===== src/rtl/instruction_fetch_pkg.sv =====
// Shared definitions for the instruction fetch stage and its neighbours.
// Holds word/address widths, the reset fetch address, the NOP encoding and
// the queue entry layout carried from memory response to decode.
package instruction_fetch_pkg;

  localparam int unsigned INSTRUCTION_WIDTH = 33;
  localparam int unsigned PC_WIDTH          = 16;
  localparam int unsigned BUF_DEPTH         = 2;

  localparam logic [PC_WIDTH-1:0]          RESET_PC  = '0;
  localparam logic [INSTRUCTION_WIDTH-1:0] INSTR_NOP = '0;

  typedef struct packed {
    logic [INSTRUCTION_WIDTH-1:0] instr;
    logic [PC_WIDTH-1:0]          pc;
  } fetch_entry_t;

endpackage


===== src/rtl/fetch_buffer.sv =====
// Two-entry FIFO of {instr, pc} between the memory response and decode.
// Ports:
//   clk, rst_n  clock and asynchronous active-low reset
//   push        write push_entry at the tail
//   push_entry  entry to write
//   pop         retire the head entry (caller guarantees count != 0)
//   flush       empty the queue; wins over push, pop is irrelevant then
//   count       number of valid entries (0..2)
//   head        oldest entry; only meaningful when count != 0
module fetch_buffer
  import instruction_fetch_pkg::*;
(
  input  logic         clk,
  input  logic         rst_n,
  input  logic         push,
  input  fetch_entry_t push_entry,
  input  logic         pop,
  input  logic         flush,
  output logic [1:0]   count,
  output fetch_entry_t head
);

  fetch_entry_t mem_q [BUF_DEPTH];
  logic         rd_ptr_q;
  logic         wr_ptr_q;
  logic [1:0]   count_q;

  always_ff @(posedge clk or negedge rst_n) begin
    if (!rst_n) begin
      rd_ptr_q <= 1'b0;
      wr_ptr_q <= 1'b0;
      count_q  <= '0;
      for (int unsigned i = 0; i < BUF_DEPTH; i++) begin
        mem_q[i] <= '0;
      end
    end else if (flush) begin
      rd_ptr_q <= 1'b0;
      wr_ptr_q <= 1'b0;
      count_q  <= '0;
    end else begin
      if (push) begin
        mem_q[wr_ptr_q] <= push_entry;
        wr_ptr_q        <= ~wr_ptr_q;
      end
      if (pop) begin
        rd_ptr_q <= ~rd_ptr_q;
      end
      count_q <= count_q + {1'b0, push} - {1'b0, pop};
    end
  end

  assign count = count_q;
  assign head  = mem_q[rd_ptr_q];

endmodule


===== src/rtl/instruction_fetch.sv =====
// Instruction fetch stage: owns the PC, issues one read per cycle to a
// 1-cycle-latency instruction memory, buffers returned words in a 2-entry
// queue and hands them to decode over a valid/ready handshake. A branch
// redirect flushes the queue, kills the in-flight read and reloads the PC.
// Ports:
//   clk, rst_n       clock and asynchronous active-low reset
//   imem_en          read strobe; data returns on imem_rdata next cycle
//   imem_addr        word address of the read (current PC)
//   imem_rdata       read data for the previous cycle's strobe
//   instr, instr_pc  head instruction and its address (zero when invalid)
//   instr_valid      head entry present
//   instr_ready      decode accepts the head this cycle
//   redirect_valid   taken branch; flushes and reloads PC
//   redirect_target  absolute next fetch address
//   halt             suppresses new reads, in-flight read still lands
module instruction_fetch
  import instruction_fetch_pkg::*;
(
  input  logic                         clk,
  input  logic                         rst_n,
  output logic                         imem_en,
  output logic [PC_WIDTH-1:0]          imem_addr,
  input  logic [INSTRUCTION_WIDTH-1:0] imem_rdata,
  output logic [INSTRUCTION_WIDTH-1:0] instr,
  output logic [PC_WIDTH-1:0]          instr_pc,
  output logic                         instr_valid,
  input  logic                         instr_ready,
  input  logic                         redirect_valid,
  input  logic [PC_WIDTH-1:0]          redirect_target,
  input  logic                         halt
);

  logic [PC_WIDTH-1:0] pc_q;
  logic [PC_WIDTH-1:0] inflight_pc_q;
  logic                inflight_q;
  logic                run_q;
  logic [1:0]          count;
  logic [2:0]          occupancy;
  logic                pop;
  logic                push;
  logic                issue;
  fetch_entry_t        head;
  fetch_entry_t        push_entry;

  assign instr_valid = (count != 2'd0);
  assign pop         = instr_valid & instr_ready;

  // A returning word is always pushed; a same-cycle redirect drives flush,
  // which takes priority inside the buffer and so discards the killed read.
  assign push             = inflight_q;
  assign push_entry.instr = imem_rdata;
  assign push_entry.pc    = inflight_pc_q;

  // Credit check: entries held plus the read in flight, less the entry
  // leaving this cycle, must leave room for the word being requested.
  assign occupancy = {1'b0, count} + {2'b00, inflight_q} - {2'b00, pop};

  // run_q holds off issue for the first cycle after reset release so the
  // strobe stays low throughout reset and releases synchronously.
  assign issue = run_q & ~halt & ~redirect_valid
               & (occupancy < 3'(BUF_DEPTH));

  assign imem_en   = issue;
  assign imem_addr = pc_q;

  assign instr    = instr_valid ? head.instr : INSTR_NOP;
  assign instr_pc = instr_valid ? head.pc    : '0;

  always_ff @(posedge clk or negedge rst_n) begin
    if (!rst_n) begin
      pc_q          <= RESET_PC;
      inflight_q    <= 1'b0;
      inflight_pc_q <= '0;
      run_q         <= 1'b0;
    end else begin
      run_q      <= 1'b1;
      inflight_q <= issue;
      if (issue) begin
        inflight_pc_q <= pc_q;
      end
      if (redirect_valid) begin
        pc_q <= redirect_target;
      end else if (issue) begin
        pc_q <= pc_q + 1'b1;
      end
    end
  end

  fetch_buffer u_buf (
    .clk        (clk),
    .rst_n      (rst_n),
    .push       (push),
    .push_entry (push_entry),
    .pop        (pop),
    .flush      (redirect_valid),
    .count      (count),
    .head       (head)
  );

endmodule


===== config.mk =====
export PLATFORM = ihp-sg13g2
export DESIGN_NAME = instruction_fetch
export DESIGN_NICKNAME = d
export VERILOG_FILES = /design/src/rtl/instruction_fetch_pkg.sv /design/src/rtl/fetch_buffer.sv /design/src/rtl/instruction_fetch.sv
export SDC_FILE = /design/constraint.sdc
export NUM_CORES = 1
export LEC_CHECK = 0
export ABC_CLOCK_PERIOD_IN_PS = 1400
export BUFFER_PORTS_ARGS = -buffer_cell sg13g2_buf_2
export CAP_MARGIN = 20
export CELL_PAD_IN_SITES_DETAIL_PLACEMENT = 0
export CELL_PAD_IN_SITES_GLOBAL_PLACEMENT = 2
export CORE_UTILIZATION = 40
export CTS_CLUSTER_SIZE = 7
export DETAILED_ROUTE_END_ITERATION = 12
export GPL_ROUTABILITY_DRIVEN = 0
export PLACE_DENSITY = 0.77
export SETUP_SLACK_MARGIN = 0.02
export SYNTH_ARGS = -nofsm -noshare
export SYNTH_HDL_FRONTEND = slang
export SYNTH_HIERARCHICAL = 1
export SYNTH_SLANG_ARGS = --single-unit
export TNS_END_PERCENT = 10

===== constraint.sdc =====
create_clock -name clk -period 1.4 [get_ports clk]
set_clock_uncertainty 0.1 [all_clocks]
set_input_delay 0.28 -clock clk [delete_from_list [all_inputs] [get_ports clk]]
set_output_delay 0.28 -clock clk [all_outputs]
set_load 0.05 [all_outputs]

==> results.sh, run 1 <==
export IMPL_nets=820
export IMPL_violations="max-fanout violations, negative setup slack"
export IMPL_avgSynthCellArea_um2=23.6
export IMPL_synth_seq_area_share_pct=57.9
export IMPL_fmax_mhz=636
export IMPL_final_area_um2=16700
export IMPL_drc=0
export IMPL_p_per_area_nw_per_um2=1050
export IMPL_overflow=0
export IMPL_ios=121
export IMPL_routedWlPerCell_um=28.5
export IMPL_grt_pass1_wl_um=34200
export IMPL_hold_start="imem_rdata[5]"
export IMPL_tns_ns=-4.78
export IMPL_top_layer="Metal4"
export IMPL_vias=4429
export IMPL_setup_viol=50
export IMPL_crit_path_start_kind="register"
export IMPL_min_period_ns=1.57
export IMPL_relSlewSlack_pct=90.0
export IMPL_leakage_nw=893
export IMPL_endpoint_kind="output pin"
export IMPL_num_fill_cells=1365
export IMPL_grt_total_usage_pct=7.13
export IMPL_outcome="complete, but fails checks"
export IMPL_cts_max_path_buffers=3
export IMPL_syn_cell_area_um2=11500
export IMPL_syn_to_final_growth_pct=44.8
export IMPL_ys_dominant_reg_cell="dfrbpq_1"
export IMPL_firstDrtPassIters=4
export IMPL_peakVddDrop_v=0.0154
export IMPL_drive_above_1_share_pct=37.2
export IMPL_cts_tree="done"
export IMPL_hold_violations=0
export IMPL_layout_setup_ws_ns=-0.173
export IMPL_hold_class="in -> reg"
export IMPL_r2r_start="u_buf/count[0]$_DFF_PN0_"
export IMPL_power_mw=17.6
export IMPL_fp_dieArea_um2=41900
export IMPL_ys_types=31
export IMPL_diodes=0
export IMPL_antenna_found_initial=0
export IMPL_final_max_slew_violation_count=0
export IMPL_clkTransAtPathRegs_ns=0.02
export IMPL_wl_metal4_um=147
export IMPL_hold_end="u_buf/mem_q[21]$_DFFE_PN0P_"
export IMPL_crit_required_ns=1.02
export IMPL_syn_inst=488
export IMPL_period_share_pct=112
export IMPL_ant_nets=0
export IMPL_ys_seq_elements=136
export IMPL_reg2reg_to="imem_addr[0]$_DFFE_PN0P_"
export IMPL_initial_core_util_pct=40.9
export IMPL_grt_start_max_net_pins=17
export IMPL_grt_pass1_vias=5006
export IMPL_rsz0062_at_grt="yes"
export IMPL_wl_metal2_um=11700
export IMPL_syn_nets=542
export IMPL_dp_hpwl_um=15800
export IMPL_holdWs_ns=0.0246
export IMPL_die_x_um=205
export IMPL_drv_fanout=1
export IMPL_die_h_um=205
export IMPL_clkSinkCount=136
export IMPL_place_ws_ns=0.0302
export IMPL_fp_row_count=44
export IMPL_taps=0
export IMPL_worstSetupPathType="reg -> out"
export IMPL_fin_cells=772
export IMPL_first_iter_violations=211
export IMPL_tightest_slew_ns=0.251
export IMPL_yosysWarnings=4
export IMPL_crit_arrival_ns=1.19
export IMPL_clk_latency_ns=0.37
export IMPL_max_cap_viol_count=0
export IMPL_cts_root_buf="buf_8"
export IMPL_reg2reg_depth=10
export IMPL_viasPerCell=5.74
export IMPL_final_util_pct=59.3
export IMPL_cts_buffers=49
export IMPL_core_um2=28100
export IMPL_htree_levels=5
export IMPL_dp_cells=662
export IMPL_r2r_slack_ns=0.04
export IMPL_holdPathStages=2
export IMPL_wl_metal3_um=10200
export IMPL_routed_wl_um=22000
export IMPL_critPathMaxFanout=4
export IMPL_port_buffers=120
export IMPL_place_area_um2=13100
==> cells in the mapped netlist (all sizes together), types with 6 or more instances <==
master  instances  area (µm²)
nor4            7        98.0
o21ai          15         136
nor2            9        68.9
mux2          169        3070
dfrbpq        136        6660
buf            29         296
nor3            6        61.7
nand2          17         123
nor2b          54         490
inv            10        59.9
xnor2          14         203
==> routing by layer <==
layer / track usage, % / vias up
Metal1: - / 2383
Metal5: 0 / -
Metal4: 0 / 0
Metal2: 17.1 / 2018
Metal3: 11.9 / 28
==> layout by cell type (no fill, tap or decap), types with 2 or more instances in the layout <==
master	netlist	routed
nand4_1	3	3
nand3_1	4	4
buf_16	0	20
nor4_2	2	7
dfrbpq_1	136	130
dfrbpq_2	0	6
mux2_2	2	2
dlygate4sd3_1	0	37
mux2_1	167	167
a22oi_1	4	4
buf_1	15	50
nor2_2	1	2
xnor2_1	14	14
nor2b_1	54	10
buf_8	3	98
nand2_1	17	17
nor3_2	1	5
nor2b_2	0	44
inv_1	9	16
buf_2	8	90
buf_4	3	10
o21ai_1	15	15
a21oi_1	3	3
nor2_1	8	7
==> cell type report <==
| class | instances | area, µm² | share of cell area (%) |
|---|---|---|---|
| tie cells | 1 | 7.26 | 0.0436 |
| inverters | 10 | 61.7 | 0.370 |
| repair buffers | 256 | 3640 | 21.9 |
| multi-input cells | 312 | 4730 | 28.4 |
| flip-flops and latches | 136 | 6670 | 40.1 |
| clock inverters | 8 | 43.5 | 0.261 |
| clock buffers | 49 | 1500 | 9.03 |
==> what timing repair did <==
| item | 4_1_cts | 5_1_grt |
|---|---|---|
| setup endpoints to repair | 51 | 89 |
| pin swaps | 5 | 9 |
| setup buffers | 16 | 5 |
| endpoints found under the hold margin | 50 | 2 |
| hold buffers | 35 | 2 |
| resized for setup | 168 | 29 |
==> state kept, by name, summed over array words and instances, names as in the netlist <==
| register | count |
|---|---|
| u_buf/rd_ptr_q | 1 |
| u_buf/count | 2 |
| inflight_q | 1 |
| u_buf/wr_ptr_q | 1 |
| imem_addr | 16 |
| inflight_pc_q | 16 |
| u_buf/mem_q | 98 |
| run_q | 1 |
==> power by group <==
group	internal (mW)	total, mW	switching [mW]
combinational	3.26	5.57	2.31
clock	3.40	4.79	1.39
sequential	6.76	7.20	0.437
total	13.4	17.6	4.14
==> worst max-delay path by stage <==
stage / start / to
final: u_buf/count[0]$_DFF_PN0_ / imem_en
after global placement: u_buf/rd_ptr_q$_DFFE_PN0P_ / instr[2]
after CTS: u_buf/rd_ptr_q$_DFFE_PN0P_ / instr[16]
after global routing: u_buf/count[0]$_DFF_PN0_ / imem_en
after floorplan: imem_addr[3]$_DFFE_PN0P_ / imem_addr[8]$_DFFE_PN0P_
after detailed placement: redirect_valid / u_buf/mem_q[42]$_DFFE_PN0P_
==> critical path, stage by stage, from the launching register on <==
cell and delay, ns:
dfrbpq_2 0.20, buf_1 0.08, a21oi_1 0.06, nor2_1 0.20, nor2_2 0.11, buf_8 0.10
buf_16 0.08
==> cell families after synthesis <==
logic type,Yosys count,share of synthesized area [%]
compound gates,22,1.80
xor+xnor,15,1.89
buf+inv,39,3.09
flops,136,57.9
mux,169,26.7
other cells,1,0.0631
simple gates,106,8.56
Note: power is estimated with default switching activity, not from simulation.
==> run 2: changes to the inputs <==
--- a/config.mk
+++ b/config.mk
@@ -5,16 +5,17 @@
 export SDC_FILE = /design/constraint.sdc
 export NUM_CORES = 1
 export LEC_CHECK = 0
-export ABC_CLOCK_PERIOD_IN_PS = 1400
+export ABC_CLOCK_PERIOD_IN_PS = 1260
 export BUFFER_PORTS_ARGS = -buffer_cell sg13g2_buf_2
 export CAP_MARGIN = 20
 export CELL_PAD_IN_SITES_DETAIL_PLACEMENT = 0
 export CELL_PAD_IN_SITES_GLOBAL_PLACEMENT = 2
-export CORE_UTILIZATION = 40
+export CORE_UTILIZATION = 36
 export CTS_CLUSTER_SIZE = 7
 export DETAILED_ROUTE_END_ITERATION = 12
 export GPL_ROUTABILITY_DRIVEN = 0
-export PLACE_DENSITY = 0.77
+export PLACE_DENSITY = 0.73
+export REMOVE_ABC_BUFFERS = 1
 export SETUP_SLACK_MARGIN = 0.02
 export SYNTH_ARGS = -nofsm -noshare
 export SYNTH_HDL_FRONTEND = slang
==> constraint.sdc (replaced) <==
create_clock -name clk -period 1.26 [get_ports clk]
set_clock_uncertainty 0.1 [all_clocks]
set_input_delay 0.252 -clock clk [delete_from_list [all_inputs] [get_ports clk]]
set_output_delay 0.252 -clock clk [all_outputs]
set_load 0.05 [all_outputs]
==> run 2 against run 1 <==
The run still ends with max-fanout violations, negative setup slack unresolved. Combinational power increased by 9.3%. Final cell count increased by 3.1%. First-iteration DRC count decreased by 26%. Via count increased by 1.5%. Worst hold slack improved by 0.068 ns. Register-to-register slack got worse by 0.26 ns.
==> results.sh, run 2 (synthesis gave the netlist of run 1 again) <==
export IMPL_crit_arrival_ns=1.17
export IMPL_setup_viol=80
export IMPL_endpoint_kind="output pin"
export IMPL_p_per_area_nw_per_um2=1140
export IMPL_layout_common_cells="mux2_1, dfrbpq_1, buf_8, buf_2, buf_1"
export IMPL_worstSetupPathType="reg -> out"
export IMPL_worst_path_buf_inv=3
export IMPL_diodes=0
export IMPL_leakage_nw=1060
export IMPL_clkTransAtPathRegs_ns=0.03
export IMPL_firstDrtPassIters=4
export IMPL_place_ws_ns=-0.101
export IMPL_fp_row_count=46
export IMPL_rsz0062_at_grt="yes"
export IMPL_cts_buffers=49
export IMPL_holdPathStages=3
export IMPL_first_iter_violations=157
export IMPL_cts_tree="done"
export IMPL_outcome="complete, but fails checks"
export IMPL_dp_cells=676
export IMPL_overflow=0
export IMPL_dp_hpwl_um=17000
export IMPL_final_common_cell="mux2_1"
export IMPL_drc=0
export IMPL_place_area_um2=13300
export IMPL_worstSetupStartpoint="u_buf/count[0]$_DFF_PN0_"
export IMPL_critPathMaxFanout=3
export IMPL_reg2reg_depth=9
export IMPL_routedWlPerCell_um=28.9
export IMPL_critPathTopFamily="buffers and inverters"
export IMPL_vias=4495
export IMPL_hold_start="redirect_valid"
export IMPL_peakVddDrop_v=0.0132
export IMPL_taps=0
export IMPL_grt_total_usage_pct=6.92
export IMPL_period_share_pct=121
export IMPL_layout_setup_ws_ns=-0.261
export IMPL_max_cap_viol_count=0
export IMPL_die_x_um=214
export IMPL_critical_path_max_stage_delay_ns=0.18
export IMPL_violations="max-fanout violations, negative setup slack"
export IMPL_cts_max_path_buffers=3
export IMPL_fmax_mhz=657
export IMPL_tightest_slew_ns=0.239
export IMPL_port_buffers=120
export IMPL_clk_latency_ns=0.37
export IMPL_routed_wl_um=23000
export IMPL_die_h_um=214
export IMPL_crit_required_ns=0.91
export IMPL_grt_pass1_wl_um=36300
export IMPL_clkSinkCount=136
export IMPL_initial_core_util_pct=37.2
export IMPL_largest_reg_flops=98
export IMPL_cts_root_buf="buf_8"
export IMPL_ios=121
export IMPL_grt_pass1_vias=5218
export IMPL_cpMaxStageDelayCell="dfrbpq_2"
export IMPL_final_max_slew_violation_count=0
export IMPL_regMostFlops="u_buf/mem_q"
export IMPL_path_cells="o21ai_1 > buf_1 > nand3_1 > nor2_2 > buf_8 > buf_16"
export IMPL_power_mw=19.4
export IMPL_core_um2=31000
export IMPL_drv_fanout=1
export IMPL_antenna_found_initial=0
export IMPL_syn_to_final_growth_pct=47.5
export IMPL_fp_dieArea_um2=45700
export IMPL_ant_nets=0
export IMPL_htree_levels=5
export IMPL_min_period_ns=1.52
export IMPL_drive_above_1_share_pct=35.8
export IMPL_fin_cells=796
export IMPL_hold_class="in -> reg"
export IMPL_relSlewSlack_pct=90.5
export IMPL_final_area_um2=17000
export IMPL_r2r_start="u_buf/count[0]$_DFF_PN0_"
export IMPL_crit_path_start_kind="register"
export IMPL_hold_violations=0
export IMPL_crit_cells=6
export IMPL_viasPerCell=5.65
export IMPL_grt_start_max_net_pins=17
export IMPL_nets=844
## run 2: what timing repair did
item,4_1_cts,5_1_grt
pin swaps,11,10
hold endpoints to repair,81,1
setup buffers,18,7
resized for setup,174,24
hold buffers,48,1
endpoints found under the setup margin,66,108
## run 2: path summary, 6_finish.rpt
| check | endpoint | slack (ns) |
|---|---|---|
| max | imem_en | -0.26 |
| min | imem_addr[14]$_DFFE_PN0P_ | 0.09 |
| max reg2reg | imem_addr[0]$_DFFE_PN0P_ | -0.22 |
| min reg2reg | u_buf/mem_q[4]$_DFFE_PN0P_ | 0.21 |
| max in group asynchronous | u_buf/mem_q[62]$_DFFE_PN0P_ | 0.51 |
| min in group asynchronous | u_buf/mem_q[28]$_DFFE_PN0P_ | 0.18 |
## run 2: report_power, final
group | switching (mW) | internal [mW] | total [mW]
combinational | 2.53 | 3.56 | 6.09
sequential | 0.450 | 7.51 | 7.96
clock | 1.55 | 3.78 | 5.32
## run 2: per-stage QoR
stage	setup TNS, ns	util (%)	hold slack, ns
floorplan	-141.34	-	0.199
global placement	-0.433	42.9	0.208
detailed placement	-0.572	42.9	0.209
CTS	-14.22	54.4	0.0138
global route	-18.02	54.8	0.0922
finish	-11.82	54.8	0.0924
## run 2: layout make-up
type                            count  area, µm²
Clock buffer                       49       1500
Clock inverter                      8       43.5
Fill cell                        1569      14000
Tie cell                            1       7.26
Timing Repair Buffer              280       3980
Sequential cell                   136       6670
Multi-Input combinational cell    312       4710
Inverter                           10       59.9
## run 2: routing by layer
layer / routed length (µm) / share of wire, % / vias up / GRT usage, %
Metal5: 0 / 0 / - / 0
Metal1: - / - / 2437 / -
Metal3: 11000 / 48 / 34 / 12.2
Metal4: 156 / 0.68 / 0 / 0
Metal2: 11900 / 52 / 2024 / 15.8
## run 2: worst register-to-register path, stage delays in order (launching register included)
cell and delay, ns:
dfrbpq_2 0.18, o21ai_1 0.13, buf_1 0.10, nand3_1 0.11, nor2_2 0.10, buf_8 0.10, buf_1 0.18, buf_2 0.17
xnor2_1 0.11, o21ai_1 0.07
==> run 3: changes to the inputs <==
--- a/config.mk
+++ b/config.mk
@@ -5,16 +5,17 @@
 export SDC_FILE = /design/constraint.sdc
 export NUM_CORES = 1
 export LEC_CHECK = 0
-export ABC_CLOCK_PERIOD_IN_PS = 1260
+export ABC_CLOCK_PERIOD_IN_PS = 1870
 export BUFFER_PORTS_ARGS = -buffer_cell sg13g2_buf_2
 export CAP_MARGIN = 20
 export CELL_PAD_IN_SITES_DETAIL_PLACEMENT = 0
 export CELL_PAD_IN_SITES_GLOBAL_PLACEMENT = 2
-export CORE_UTILIZATION = 36
+export CORE_MARGIN = 17
+export CORE_UTILIZATION = 43
 export CTS_CLUSTER_SIZE = 7
 export DETAILED_ROUTE_END_ITERATION = 12
 export GPL_ROUTABILITY_DRIVEN = 0
-export PLACE_DENSITY = 0.73
+export PLACE_DENSITY = 0.82
 export REMOVE_ABC_BUFFERS = 1
 export SETUP_SLACK_MARGIN = 0.02
 export SYNTH_ARGS = -nofsm -noshare
==> constraint.sdc (replaced) <==
create_clock -name clk -period 1.87 [get_ports clk]
set_clock_uncertainty 0.1 [all_clocks]
set_input_delay 0.374 -clock clk [delete_from_list [all_inputs] [get_ports clk]]
set_output_delay 0.374 -clock clk [all_outputs]
set_load 0.05 [all_outputs]
==> run 3 against run 2 <==
Final cell count shrank 11%. Cell area shrank 15%. Via count shrank 7.8%. Core utilization grew 1.0 points. Worst hold slack lost 0.019 ns. Register-to-register slack gained 0.64 ns. Largest power group unchanged. Critical path depth shrank 1. The flow finishes with violations (max-fanout violations). Non-clock buffer count shrank 91. Setup slack gained 0.36 ns. Global-route usage grew 0.19 points.
==> results.sh, run 3 (synthesis gave the netlist of run 1 again) <==
export IMPL_hold_start="redirect_target[9]"
export IMPL_layout_common_cells="mux2_1, dfrbpq_1, buf_2, nor2b_1, buf_1"
export IMPL_cts_buffers=49
export IMPL_crit_cells=5
export IMPL_die_x_um=198
export IMPL_port_buffers=120
export IMPL_grt_total_usage_pct=7.11
export IMPL_wl_metal3_um=10200
export IMPL_routedWlPerCell_um=29.0
export IMPL_crit_path_start_kind="register"
export IMPL_endpoint_kind="output pin"
export IMPL_drc=0
export IMPL_hold_class="in -> reg"
export IMPL_final_max_slew_violation_count=0
export IMPL_worstSetupPathType="reg -> out"
export IMPL_cts_tree="done"
export IMPL_max_cap_viol_count=0
export IMPL_cpMaxStageDelayCell="buf_1"
export IMPL_crit_arrival_ns=1.30
export IMPL_fp_row_count=42
export IMPL_hold_violations=0
export IMPL_place_ws_ns=0.165
export IMPL_die_h_um=198
export IMPL_regMostFlops="u_buf/mem_q"
export IMPL_tightest_slew_ns=0.321
export IMPL_path_cells="buf_8 > buf_1 > mux2_1 > nor2b_1 > buf_2"
export IMPL_ios=121
export IMPL_routed_wl_um=20400
export IMPL_rsz0062_at_grt="yes"
export IMPL_r2r_start="u_buf/count[0]$_DFF_PN0_"
export IMPL_largest_reg_flops=98
export IMPL_r2r_slack_ns=0.42
export IMPL_fp_dieArea_um2=39000
export IMPL_drv_fanout=1
export IMPL_viasPerCell=5.88
export IMPL_critPathTopFamily="buffers and inverters"
export IMPL_final_common_cell="mux2_1"
export IMPL_htree_levels=5
export IMPL_leakage_nw=828
export IMPL_peakVddDrop_v=0.00604
export IMPL_grt_pass1_vias=4746
export IMPL_diodes=0
export IMPL_relSlewSlack_pct=87.2
export IMPL_vias=4144
export IMPL_worstSetupStartpoint="u_buf/rd_ptr_q$_DFFE_PN0P_"
export IMPL_core_um2=25900
export IMPL_cts_root_buf="buf_8"
export IMPL_clkTransAtPathRegs_ns=0.03
export IMPL_reg2reg_to="imem_addr[10]$_DFFE_PN0P_"
export IMPL_critical_path_max_stage_delay_ns=0.22
export IMPL_taps=0
export IMPL_critPathMaxFanout=8
export IMPL_wl_metal4_um=153
export IMPL_fmax_mhz=563
export IMPL_min_period_ns=1.77
export IMPL_dp_cells=647
export IMPL_worstSetupEndpoint="instr[5]"
export IMPL_first_iter_violations=162
export IMPL_p_per_area_nw_per_um2=819
export IMPL_firstDrtPassIters=4
export IMPL_syn_to_final_growth_pct=25.7
export IMPL_violations="max-fanout violations"
export IMPL_fin_cells=705
export IMPL_layout_setup_ws_ns=0.0953
export IMPL_cts_hold_buffers=0
export IMPL_setup_viol=0
export IMPL_overflow=0
export IMPL_wl_metal2_um=10100
export IMPL_clkSinkCount=136
export IMPL_nets=753
export IMPL_dp_hpwl_um=15400
export IMPL_drive_above_1_share_pct=27.8
export IMPL_period_share_pct=94.9
export IMPL_outcome="complete, but fails checks"
export IMPL_power_mw=11.8
export IMPL_antenna_found_initial=0
export IMPL_cts_max_path_buffers=3
export IMPL_worst_path_buf_inv=3
export IMPL_crit_required_ns=1.40
export IMPL_grt_pass1_wl_um=32000
export IMPL_grt_start_max_net_pins=17
export IMPL_ant_nets=0
export IMPL_clk_latency_ns=0.36
export IMPL_reg2reg_depth=6
export IMPL_initial_core_util_pct=44.4
==> run 3: changes by cell type in the layout (fill, tap and decap cells not counted), moves of 5 or more <==
cell	before	now
buf_1	57	51
buf_2	82	130
buf_4	24	4
buf_8	98	37
dlygate4sd3_1	49	0
nor2b_1	14	54
nor2b_2	40	0
nor4_1	0	5
nor4_2	7	2
==> run 3: area by class of cell <==
type	count	area [µm²]
Clock inverter	8	43.5
Multi-Input combinational cell	312	4480
Fill cell	1353	11400
Timing Repair Buffer	189	1700
Clock buffer	49	1500
Sequential cell	136	6660
Inverter	10	59.9
Tie cell	1	7.26
==> run 3: per-layer routing <==
layer	vias to the layer above	global-route usage, %	share of wire [%]
Metal5	-	0	0
Metal4	0	0	0.75
Metal3	21	12.6	50
Metal2	1884	16.1	49
Metal1	2239	-	-
==> run 3: worst min-delay path, cell delays in order <==
cell and delay, ns:
buf_2 0.06, nand2_1 0.03, o21ai_1 0.04
==> run 3: where the power goes <==
group / total (mW) / internal, mW / switching, mW
clock network: 3.60 / 2.54 / 1.05
registers: 5.36 / 5.05 / 0.311
logic: 2.88 / 1.42 / 1.46
total: 11.8 / 9.02 / 2.82
==> run 3: per-stage QoR <==
| step | setup TNS, ns | hold slack (ns) | instance area, µm² | utilization, % |
|---|---|---|---|---|
| after CTS | 0 | 0.0596 | 14400 | 55.7 |
| after floorplan | -56.48 | 0.199 | 11200 | - |
| after detailed placement | 0 | 0.209 | 12900 | 49.7 |
| after global routing | 0 | 0.0542 | 14500 | 55.8 |
| after global placement | 0 | 0.208 | 12900 | 49.7 |
| final | 0 | 0.0730 | 14500 | 55.8 |
==> run 3: how the worst min path moves through the flow <==
stage | endpoint | depth (start not counted) | slack [ns]
5_1_grt | imem_addr[14]$_DFFE_PN0P_ | 3 | 0.05
2_1_floorplan | u_buf/mem_q[49]$_DFFE_PN0P_ | 1 | 0.20
6_report | imem_addr[9]$_DFFE_PN0P_ | 3 | 0.07
4_1_cts | imem_addr[14]$_DFFE_PN0P_ | 3 | 0.06
3_3_place_gp | u_buf/mem_q[68]$_DFFE_PN0P_ | 1 | 0.21
3_5_place_dp | u_buf/mem_q[52]$_DFFE_PN0P_ | 1 | 0.21
==> run 3: repair_timing <==
item / 4_1_cts / 5_1_grt
pin swaps: 2 / 2
setup buffers: 0 / 1
resized for setup: 4 / 8
gates cloned: 0 / 0
endpoints found under the setup margin: 35 / 37
endpoints found under the hold margin: 0 / 0
